===== src/rtl/muldiv_seq.sv =====
// Multi-cycle RV32M execution unit: iterative shift-add multiplier and restoring divider
// sharing one 2*XLEN accumulator, behind a valid/ready request/response handshake.
module muldiv_seq #(
    parameter int XLEN         = 32,
    parameter bit FAST_SPECIAL = 1'b1
) (
    input  logic            clk,
    input  logic            rst,
    input  logic            req_valid,
    output logic            req_ready,
    input  logic [2:0]      req_funct3,
    input  logic [XLEN-1:0] req_rs1,
    input  logic [XLEN-1:0] req_rs2,
    input  logic [4:0]      req_rd,
    input  logic            flush,
    output logic            resp_valid,
    input  logic            resp_ready,
    output logic [XLEN-1:0] resp_data,
    output logic [4:0]      resp_rd
);

    localparam int CW = $clog2(XLEN);

    typedef enum logic [1:0] {
        S_IDLE,
        S_CALC,
        S_DONE
    } state_t;

    typedef enum logic [2:0] {
        F_MUL    = 3'd0,
        F_MULH   = 3'd1,
        F_MULHSU = 3'd2,
        F_MULHU  = 3'd3,
        F_DIV    = 3'd4,
        F_DIVU   = 3'd5,
        F_REM    = 3'd6,
        F_REMU   = 3'd7
    } funct3_t;

    state_t              state;
    logic [CW-1:0]       cnt;
    funct3_t             op;
    logic [4:0]          rd_q;
    logic                neg_q;
    logic                neg_r;
    logic                special;
    logic [XLEN-1:0]     spec_val;
    logic [XLEN-1:0]     mcand;
    logic [2*XLEN-1:0]   acc;

    // ---------------- request decode (used only on the accept edge) ----------------
    funct3_t         req_op;
    logic            req_is_div;
    logic            a_signed;
    logic            b_signed;
    logic            a_neg;
    logic            b_neg;
    logic [XLEN-1:0] a_mag;
    logic [XLEN-1:0] b_mag;
    logic            div_zero;
    logic            div_ovf;
    logic [XLEN-1:0] spec_val_c;

    always_comb begin
        req_op     = funct3_t'(req_funct3);
        req_is_div = req_funct3[2];
        a_signed   = (req_op == F_MULH) || (req_op == F_MULHSU) ||
                     (req_op == F_DIV)  || (req_op == F_REM);
        b_signed   = (req_op == F_MULH) || (req_op == F_DIV) || (req_op == F_REM);
        a_neg      = a_signed && req_rs1[XLEN-1];
        b_neg      = b_signed && req_rs2[XLEN-1];
        a_mag      = a_neg ? -req_rs1 : req_rs1;
        b_mag      = b_neg ? -req_rs2 : req_rs2;
        div_zero   = req_is_div && (req_rs2 == '0);
        div_ovf    = ((req_op == F_DIV) || (req_op == F_REM)) &&
                     (req_rs1 == {1'b1, {(XLEN-1){1'b0}}}) && (req_rs2 == '1);
        // funct3[1] distinguishes REM/REMU from DIV/DIVU
        if (div_zero)
            spec_val_c = req_funct3[1] ? req_rs1 : '1;
        else
            spec_val_c = req_funct3[1] ? '0 : req_rs1;
    end

    // ---------------- one iteration of each algorithm ----------------
    logic [XLEN:0]     mul_sum;
    logic [2*XLEN-1:0] mul_next;
    logic              div_ok;
    logic [XLEN-1:0]   div_diff;
    logic [2*XLEN-1:0] div_next;

    always_comb begin
        // Multiply: low half of acc holds the multiplier, shifted out LSB first;
        // high half accumulates partial products and shifts down into the low half.
        mul_sum  = {1'b0, acc[2*XLEN-1:XLEN]} + (acc[0] ? {1'b0, mcand} : '0);
        mul_next = {mul_sum, acc[XLEN-1:1]};

        // Divide: high half is the partial remainder, low half shifts dividend out
        // and quotient bits in. The subtraction only needs XLEN bits when it succeeds.
        div_ok   = acc[2*XLEN-1:XLEN-1] >= {1'b0, mcand};
        div_diff = acc[2*XLEN-2:XLEN-1] - mcand;
        div_next = {div_ok ? div_diff : acc[2*XLEN-2:XLEN-1], acc[XLEN-2:0], div_ok};
    end

    // ---------------- final sign fix-up and result select ----------------
    logic [2*XLEN-1:0] prod_fix;
    logic [XLEN-1:0]   quot_fix;
    logic [XLEN-1:0]   rem_fix;
    logic [XLEN-1:0]   result;

    always_comb begin
        prod_fix = neg_q ? -acc : acc;
        quot_fix = neg_q ? -acc[XLEN-1:0] : acc[XLEN-1:0];
        rem_fix  = neg_r ? -acc[2*XLEN-1:XLEN] : acc[2*XLEN-1:XLEN];
        result   = '0;
        if (special) begin
            result = spec_val;
        end else begin
            unique case (op)
                F_MUL:                      result = prod_fix[XLEN-1:0];
                F_MULH, F_MULHSU, F_MULHU:  result = prod_fix[2*XLEN-1:XLEN];
                F_DIV, F_DIVU:              result = quot_fix;
                F_REM, F_REMU:              result = rem_fix;
                default:                    result = '0;
            endcase
        end
    end

    // ---------------- control FSM and datapath registers ----------------
    // NOTE: every register here uses non-blocking assignment so that all state
    // updates see the pre-edge values of acc/cnt/state regardless of statement order.
    always_ff @(posedge clk) begin
        if (rst) begin
            // NOTE: the datapath registers are plain flops, not a memory array, so
            // clearing them in reset costs nothing and keeps outputs deterministic.
            state      <= S_IDLE;
            req_ready  <= 1'b1;
            resp_valid <= 1'b0;
            resp_data  <= '0;
            resp_rd    <= '0;
            cnt        <= '0;
            op         <= F_MUL;
            rd_q       <= '0;
            neg_q      <= 1'b0;
            neg_r      <= 1'b0;
            special    <= 1'b0;
            spec_val   <= '0;
            mcand      <= '0;
            acc        <= '0;
        end else begin
            unique case (state)
                S_IDLE: begin
                    // flush has no meaning here: nothing is in flight yet
                    if (req_valid && req_ready) begin
                        op        <= req_op;
                        rd_q      <= req_rd;
                        neg_q     <= a_neg ^ b_neg;
                        neg_r     <= a_neg;
                        special   <= div_zero || div_ovf;
                        spec_val  <= spec_val_c;
                        mcand     <= b_mag;
                        acc       <= {{XLEN{1'b0}}, a_mag};
                        cnt       <= '0;
                        req_ready <= 1'b0;
                        state     <= (FAST_SPECIAL && (div_zero || div_ovf)) ? S_DONE : S_CALC;
                    end
                end

                S_CALC: begin
                    if (flush) begin
                        state     <= S_IDLE;
                        req_ready <= 1'b1;
                    end else begin
                        acc <= op[2] ? div_next : mul_next;
                        cnt <= cnt + 1'b1;
                        if (cnt == CW'(XLEN-1))
                            state <= S_DONE;
                    end
                end

                S_DONE: begin
                    if (flush || (resp_valid && resp_ready)) begin
                        resp_valid <= 1'b0;
                        req_ready  <= 1'b1;
                        state      <= S_IDLE;
                    end else if (!resp_valid) begin
                        resp_valid <= 1'b1;
                        resp_data  <= result;
                        resp_rd    <= rd_q;
                    end
                end

                default: begin
                    state     <= S_IDLE;
                    req_ready <= 1'b1;
                end
            endcase
        end
    end

endmodule

===== config.mk =====
export PLATFORM = asap7
export DESIGN_NAME = muldiv_seq
export DESIGN_NICKNAME = d
export VERILOG_FILES = /design/src/rtl/muldiv_seq.sv
export SDC_FILE = /design/constraint.sdc
export NUM_CORES = 1
export LEC_CHECK = 0
export BUFFER_PORTS_ARGS = -buffer_cell BUFx3_ASAP7_75t_R
export CORE_MARGIN = 1
export CORE_UTILIZATION = 60
export CORNER = BC
export DETAILED_ROUTE_END_ITERATION = 12
export GPL_TIMING_DRIVEN = 1
export HOLD_SLACK_MARGIN = 3.0
export PLACE_DENSITY_LB_ADDON = 0.1
export SLEW_MARGIN = 25
export SYNTH_ARGS = -nofsm -noshare
export SYNTH_HDL_FRONTEND = slang
export SYNTH_SLANG_ARGS = --single-unit

===== constraint.sdc =====
# times in ps, capacitances in fF
create_clock -name clk -period 1190 [get_ports clk]
set_input_delay 178.5 -clock clk [delete_from_list [all_inputs] [get_ports clk]]
set_output_delay 178.5 -clock clk [all_outputs]
set_load 0.5 [all_outputs]

Yosys cells after proc, flatten, opt, wreduce, memory -nomap -nowiden. Index checks and enable logic that the tools add are counted.

Bits in registers: 185. Logic and storage cells: 104.

Add/subtract/negate cells: 8. $lt $le $gt $ge: 1. Eq/ne operators: 21. Muxes and demuxes: 30. Bitwise logic cells: 3. Reduce and logical (&&, ||, !) cells: 27.

Operators with widths (number): 2-to-1 mux 32 bit (10); 2-to-1 mux 64 bit (4); negator 32 bit (4); one-hot mux 32 bit (4 select lines) (1); one-hot mux 64 bit (2 select lines) (1); equality test 32 bit (second input constant) (2); negator 64 bit (1); adder 32 x 32 -> 33 bit (1); >= comparator 33 x 32 -> 1 bit (1); logical NOT 32 bit (1); subtractor 32 bit (1); equality test 3 bit (second input constant) (6); AND reduction 3 bit (4); 2-to-1 mux 2 bit (5); 2-to-1 mux 5 bit (2); one-hot mux 5 bit (2 select lines) (1); equality test 3 x 2 -> 1 bit (second input constant) (3); logical OR 1 bit (8); != test 2 bit (second input constant) (4); logical AND 1 bit (7); equality test 3 x 1 -> 1 bit (second input constant) (2); one-hot mux 2 bit (3 select lines) (1); adder 5 x 1 -> 5 bit (second input constant) (1); equality test 5 bit (second input constant) (1); other kinds (13) (18).

Longest topological paths before layout. Gate-level depths: netlist of the first run.

Depth after elaboration: 8. Gate-level depth with buffers: 18. Mapped depth without buffers: 14.

Worst setup path after synthesis of the first run. Ideal clock, no wire load.

Path kind: input to register. From: input req_rs2[4]. To: register spec_val[21]. Data arrival time: 477.9 ps. Path slack: 697.4 ps. Stages on the path: 12. Buffers on the path: 3. Cell sequence: OR5x1 > OR4x1 > OR4x1 > OR3x1 > OR3x1 > OR3x1 > BUFx3 > OR4x1 > BUFx6f > BUFx12f > MAJx2 > AOI21x1.

Longest elaborated chain between the ends: 3.

Ends and longest elaborated chain: start: declaration (RTL line 13) `input logic [XLEN-1:0] req_rs2,`; logical NOT 32 bit (RTL line 75) `div_zero = req_is_div && (req_rs2 == '0);`; logical AND 1 bit (RTL line 75); 2-to-1 mux 32 bit (RTL line 79) `if (div_zero)`; end signal: assignment (RTL line 160) `spec_val <= spec_val_c;`; end: declaration (RTL line 48) `logic [XLEN-1:0] spec_val;`.

No other way between the ends. A chain may end at the register's enable or synchronous reset.

Worst setup path after layout of the first run.
From: register acc[0]. To: register acc[61].

Longest elaborated chain between the ends: 5.

Ends and longest elaborated chain: start: declaration (RTL line 50) `logic [2*XLEN-1:0] acc;`; start signal: assignment (RTL line 162) `acc <= {{XLEN{1'b0}}, a_mag};`; start signal: assignment (RTL line 174) `acc <= op[2] ? div_next : mul_next;`; 2-to-1 mux 32 bit (RTL line 95) `mul_sum = {1'b0, acc[2*XLEN-1:XLEN]} + (acc[0] ? {1'b0, mcand} : '0);`; adder 32 x 32 -> 33 bit (RTL line 95); 2-to-1 mux 64 bit (RTL line 174); 2-to-1 mux 64 bit (RTL line 170) `if (flush) begin`; one-hot mux 64 bit (2 select lines) (RTL line 151) `unique case (state)`.

No other way between the ends. The select of a mux whose other input is x is not followed.

==> key figures, run 1 <==
Placement
  • RD Place Congestion: 0.6229
  • I/O Buffers: 115
  • HPWL after DPL: 5622 um
  • Inst Count DP: 2,488
  • Setup WS pre-CTS: 633.0 ps

Floorplan
  • I/O pin cnt: 116
  • Starting Density: 60.53%
  • Row count: 80
  • Die ar.: 564.1 um2
  • Width of the die: 23.75 um
  • Core footprint: 468.9 um2
  • Die span in y: 23.75 um

Yosys
  • Mean post-synth cell area: 0.1172 um2
  • Post-synth cell types: 43
  • Mapped Area: 283.8 um2
  • Synthesized Nets: 2,500
  • Seq/Total Area, Yosys: 19.01%
  • Yosys top cell area share: 19.01%
  • Dominant synthesized flop cell: DFFHQNx1
  • Synthesized flop and latch total: 185
  • Syn Inst Count: 2,421
  • YS warnings: 1
  • Cell accounting for the most synthesized area: DFFHQNx1
  • Fraction of registers with async set or reset after synthesis: 0%
  • Top cells by area, synth: DFFHQNx1, XNOR2x2, AO21x1, OA211x2, BUFx2

Clocking
  • Post-CTS Resized: 0
  • CTS clk-pin slew, worst paths: 13 ps
  • Root buf cell: BUFx8
  • Worst-case clock buffer depth: 2
  • CTS H-tree lvls: 4
  • Clk sink count: 185
  • Clock Latency Late Sink: 79 ps
  • Post-cts hold buffer count: 0
  • CTS tree: done
  • TritonCTS Buffers: 17
  • Total setup buffers inserted after CTS: 0

Layout
  • Final Util: 62.59%
  • # diodes: 0
  • Synth-to-Final Area Change: 3.400%
  • Share of layout cells above drive strength 1: 40.52%
  • Most frequent cells in the layout: AO21x1, XNOR2x2, INVx1, DFFHQNx1, NAND2x1
  • Final #Nets: 2,430
  • Most common cell after layout, fill and taps aside: AO21x1
  • Post-route insts no fill: 2,524

Routing
  • Drt total wl: 7709 um
  • Iteration count of the initial detailed-routing pass: 4
  • DR DRC count: 0
  • 1st-iter DRT viols: 680
  • Vias: 23,130
  • Routed wire per std cell: 3.054 um
  • DRT antenna net count: 0
  • Vias/cell: 9.164

Global route
  • Vias in the first global route: 19,860
  • Largest net degree at the start of global routing: 83
  • Overflow after GRT: 0
  • Grt M3 use: 31.78%
  • Global Route Usage Sum: 16.11%
  • M2 usage: 38.33%
  • M4 usage: 6.209%
  • Global-route wire length before repair: 11,400 um
  • Busiest layer in global routing: M2

Setup path
  • CP endpoint: acc[61]$_SDFFE_PP0P_
  • Crit. Startpoint: acc[0]$_SDFFE_PP0P_
  • Crit end category: flop
  • Data arrival, critical path: 565 ps
  • CP max FO: 58
  • Crit path kind: reg2reg
  • Reg2reg end: acc[61]$_SDFFE_PP0P_
  • Reg-to-reg startpoint: acc[0]$_SDFFE_PP0P_
  • WP data required: 1237 ps
  • R2r setup slk: 672 ps
  • Startpoint Class: flop
  • R2r worst-path depth: 14

Timing
  • Max_slew headroom: 33.25%
  • Fmax: 1.930 GHz
  • Final setup vio count: 0
  • Max-slew violations: 0
  • Worst Tran Pin Value: 213.6 ps
  • Endpoints failing hold: 0
  • Period utilization: 43.55%
  • Setup slack after layout: 671.8 ps
  • Crit path time final: 518.2 ps
  • RSZ-0062 raised after global routing: no
  • Clk_skew: 26.56 ps
  • Setup_tns: 0 ps

Hold path
  • Hold/Removal Path Class: reg2reg

Pwr
  • Pwr dens: 3343 mW/mm2
  • Worst ir drop on vdd: 2446 uV
  • Lkg Pwr: 0.2133 uW

Run status
  • Outcome: finished, final reports clean

Flow run
  • Maxcap violations: 0
==> worst min-delay path by stage <==
| stage | from | to | cells past startpoint | slack [ps] |
|---|---|---|---|---|
| 4_1_cts | spec_val[1]$_SDFFE_PP0P_ | spec_val[1]$_SDFFE_PP0P_ | 2 | 46 |
| 2_1_floorplan | spec_val[10]$_SDFFE_PP0P_ | spec_val[10]$_SDFFE_PP0P_ | 2 | 43 |
| 5_1_grt | spec_val[22]$_SDFFE_PP0P_ | resp_data[22]$_SDFFE_PP0P_ | 2 | 45 |
| 6_report | spec_val[22]$_SDFFE_PP0P_ | resp_data[22]$_SDFFE_PP0P_ | 2 | 42 |
| 3_5_place_dp | spec_val[1]$_SDFFE_PP0P_ | spec_val[1]$_SDFFE_PP0P_ | 2 | 45 |
| 3_3_place_gp | spec_val[1]$_SDFFE_PP0P_ | spec_val[1]$_SDFFE_PP0P_ | 2 | 45 |
==> flip-flops by register name, indices dropped and copies added, names as in the netlist <==
name / cells
mcand: 32
neg_q: 1
resp_data: 32
special: 1
op: 3
acc: 64
req_ready: 1
spec_val: 32
rd_q: 5
cnt: 5
state: 2
neg_r: 1
resp_valid: 1
resp_rd: 5
==> critical path, stage by stage, from the launching register on <==
cell	delay, ps
DFFHQNx2	102
BUFx3	67
OR3x1	39
FAx1	26
INVx1	21
OR4x1	30
OA21x2	15
AO21x1	22
AO21x1	33
OA21x2	23
NAND3x1	21
AO21x1	20
XOR2x2	27
AO32x1	20
OA31x2	20
==> per-layer routing <==
metal  up-vias  routed length (um)
M1        8400                   -
M7           -                   0
M2       12630                2762
M3        1965                3675
M6           0                   8
M4         126                1145
M5           6                 118
==> layout make-up <==
cell class	count	area (um2)
fillers	2574	175.4
well taps	160	4.666
multi-input cells	1829	205.1
inverters	188	8.252
clock buffers	23	7.246
flip-flops and latches	185	53.98
repair buffers	130	11.90
clock inverters	9	2.391
==> power breakdown <==
part / switching [uW] / total (uW) / internal (uW)
logic: 173 / 370 / 197
registers: 42.8 / 303 / 260
clock network: 120 / 308 / 188
total: 336 / 981 / 645
==> stage by stage <==
stage / area [um2] / total power [uW] / hold slack, ps
floorplan: 283.8 / 626.2 / 43.16
global placement: 282.9 / 668.9 / 44.77
detailed placement: 283.1 / 672.0 / 44.50
CTS: 292.7 / 972.6 / 45.67
global route: 293.5 / 1002 / 44.75
finish: 293.5 / 981.1 / 42.15
==> cells by family after synthesis <==
logic type | after synthesis | share of synthesized area, %
buffers and inverters | 407 | 8.773
AOI/OAI and AO/OA | 781 | 30.48
xor gates and xnor gates | 287 | 16.22
and+or+nand+nor | 695 | 22.42
DFF | 185 | 19.01
adders and majority gates | 66 | 3.103
==> synthesized netlist by cell type (all sizes together) (3+ instances only) <==
master	number
OR3	78
AOI211	19
XNOR2	259
OA21	111
OAI22	5
NOR2	84
OA222	5
INV	188
AO221	45
AND4	54
MAJ	64
OA22	3
NAND3	7
OR2	47
AO21	278
DFFHQN	185
AND3	70
OR5	18
AO33	3
OR4	28
BUF	219
AO32	42
AOI221	4
AOI22	8
OAI21	29
XOR2	28
NAND2	169
AO22	14
AO211	4
AND2	122
OA31	5
AOI21	67
AND5	16
OA211	134
(Power assumes the default switching activity.)
==> run 2: changes to the inputs <==
Settings changed: ABC_AREA from default to 1.
Clock period 1190 ps to 500 ps, I/O delays scaled along.
==> key figures, run 2 <==
Floorplan
  • Row count: 87
  • I/O pin cnt: 116
  • Die span in y: 25.63 um
  • Starting Density: 60.44%
  • Die ar.: 656.8 um2
  • Core footprint: 554.3 um2
  • Width of the die: 25.63 um

Timing
  • Fmax: 2.566 GHz
  • Crit path time final: 389.7 ps
  • Period utilization: 77.93%
  • Setup_tns: 0 ps
  • RSZ-0062 raised after global routing: no
  • Endpoints failing hold: 0
  • Max-slew violations: 0
  • Worst Tran Pin Value: 295.3 ps
  • Clk_skew: 7.425 ps
  • Final setup vio count: 0
  • Setup slack after layout: 110.3 ps
  • Max_slew headroom: 7.724%
  • Min Hold Slack: 22.71 ps

Yosys
  • Yosys top cell area share: 16.10%
  • YS warnings: 1
  • Most instantiated cells after synthesis: NAND2x1, AOI21x1, INVx1, AO21x1, NOR2x1
  • Mean post-synth cell area: 0.1084 um2
  • Synthesized Nets: 3,169
  • Post-synth cell types: 45
  • Dominant synthesized flop cell: DFFHQNx1
  • Cell accounting for the most synthesized area: DFFHQNx1
  • Synthesized flop and latch total: 185
  • Most common cell in the netlist: NAND2x1
  • Seq/Total Area, Yosys: 16.10%
  • Top cells by area, synth: DFFHQNx1, AOI21x1, NAND2x1, OAI21x1, AO21x1
  • Mapped Area: 335.0 um2
  • Syn Inst Count: 3,090
  • Fraction of registers with async set or reset after synthesis: 0%

Clocking
  • Total setup buffers inserted after CTS: 0
  • CTS clk-pin slew, worst paths: 14 ps
  • Root buf cell: BUFx8
  • Clk sink count: 185
  • CTS tree: done
  • Worst-case clock buffer depth: 2
  • TritonCTS Buffers: 17
  • Post-cts hold buffer count: 0
  • CTS H-tree lvls: 4
  • Post-CTS Resized: 0
  • Clock Latency Late Sink: 65 ps

Placement
  • Setup WS pre-CTS: 121.7 ps
  • HPWL after DPL: 7463 um
  • RD Place Congestion: 0.6692
  • I/O Buffers: 115
  • Inst Count DP: 3,217

Pwr
  • Worst ir drop on vdd: 4941 uV
  • Pwr dens: 12,420 mW/mm2
  • Lkg Pwr: 0.2375 uW

Layout
  • Share of layout cells above drive strength 1: 24.62%
  • Most frequent cells in the layout: NAND2x1, AOI21x1, INVx1, AO21x1, NOR2x1
  • # diodes: 0
  • Max reg flops: 64
  • Most common cell after layout, fill and taps aside: NAND2x1
  • Final #Nets: 3,141
  • Synth-to-Final Area Change: 3.308%
  • Most flop-heavy register: acc
  • Final Util: 62.44%
  • Post-route insts no fill: 3,249

Global route
  • Overflow after GRT: 0
  • Global-route wire length before repair: 13,730 um
  • Largest net degree at the start of global routing: 66
  • Global Route Usage Sum: 17.14%
  • Vias in the first global route: 23,840

Setup path
  • Startpoint Class: flop
  • Crit path kind: reg2reg
  • Crit path max-delay family: compound AO/OA/AOI/OAI gates
  • CP max FO: 16
  • WP data required: 548 ps
  • Worst-path cell chain: INVx1 > NAND2x1 > OAI21x1 > AOI21x1 > OAI21x1 > NAND2x1 > NAND2x1 > AOI21x1 > BUFx3 > NOR2x1 > NOR2x1 > OAI21x1 > AOI21x1
  • Max incr delay on CP: 84 ps
  • CP max stage cell: DFFHQNx1
  • Data arrival, critical path: 438 ps
  • WP buf/inv: 2
  • Crit end category: flop

Routing
  • Vias/cell: 8.335
  • Iteration count of the initial detailed-routing pass: 5
  • Routed wire per std cell: 2.874 um
  • Vias: 27,080
  • 1st-iter DRT viols: 466
  • Drt total wl: 9338 um
  • DR DRC count: 0
  • DRT antenna net count: 0

Hold path
  • Hold/Removal Path Class: in2reg

Run status
  • Outcome: finished, final reports clean

Flow run
  • Maxcap violations: 0
-- run 2: per-stage QoR --
stage | instance area (um2) | total power (uW)
6_report | 346.1 | 4299
5_1_grt | 346.1 | 4407
4_1_cts | 346.1 | 4260
3_5_place_dp | 336.7 | 3606
3_3_place_gp | 336.7 | 3591
2_1_floorplan | 335.0 | 3304
-- run 2: where the power goes --
part | internal [uW] | leakage (uW) | switching [uW] | total (uW)
Clock | 355 | 0.00732 | 310 | 665
Combinational | 1090 | 0.200 | 1570 | 2660
Sequential | 747 | 0.0303 | 226 | 974
-- run 2: logic make-up (layout without fill, tap and decap cells) --
group                      after synthesis  after routing  synth area share (%)
buffers and inverters                  561            546                 9.905
AOI/OAI and AO/OA                     1121           1121                 36.13
adders and majority gates                4              4                0.2002
and+or+nand+nor                       1051           1051                 29.58
DFF                                    185            185                 16.10
xor gates and xnor gates               168            168                 8.086
-- run 2: area by class of cell --
cell class | instances | area, um2
Clock buffer | 18 | 5.540
Clock inverter | 14 | 3.820
Fill cell | 3174 | 208.2
Inverter | 373 | 17.04
Multi-Input combinational cell | 2344 | 247.9
Sequential cell | 185 | 53.98
Tap cell | 174 | 5.074
Timing Repair Buffer | 141 | 12.70
-- run 2: worst paths after layout --
check	start	end	cells past startpoint	slack (ps)
worst min-delay path	req_rd[2]	rd_q[2]$_SDFFE_PP0P_	2	23
worst min register to register	cnt[1]$_SDFFE_PP0P_	cnt[1]$_SDFFE_PP0P_	1	42
worst max register to register	acc[33]$_SDFFE_PP0P_	acc[60]$_SDFFE_PP0P_	13	110
worst max-delay path	acc[33]$_SDFFE_PP0P_	acc[60]$_SDFFE_PP0P_	13	110
-- run 2: layer usage --
layer  share of wire, %  wire, um  GRT usage (%)  vias up
M1                    -         -              -    10090
M2                   36      3381          40.65    14760
M3                   47      4362          33.09     2059
M4                   15      1387          6.793      177
M5                  2.2       205          3.057        2
M6                0.021         2              0        0
M7                    0         0              0        -
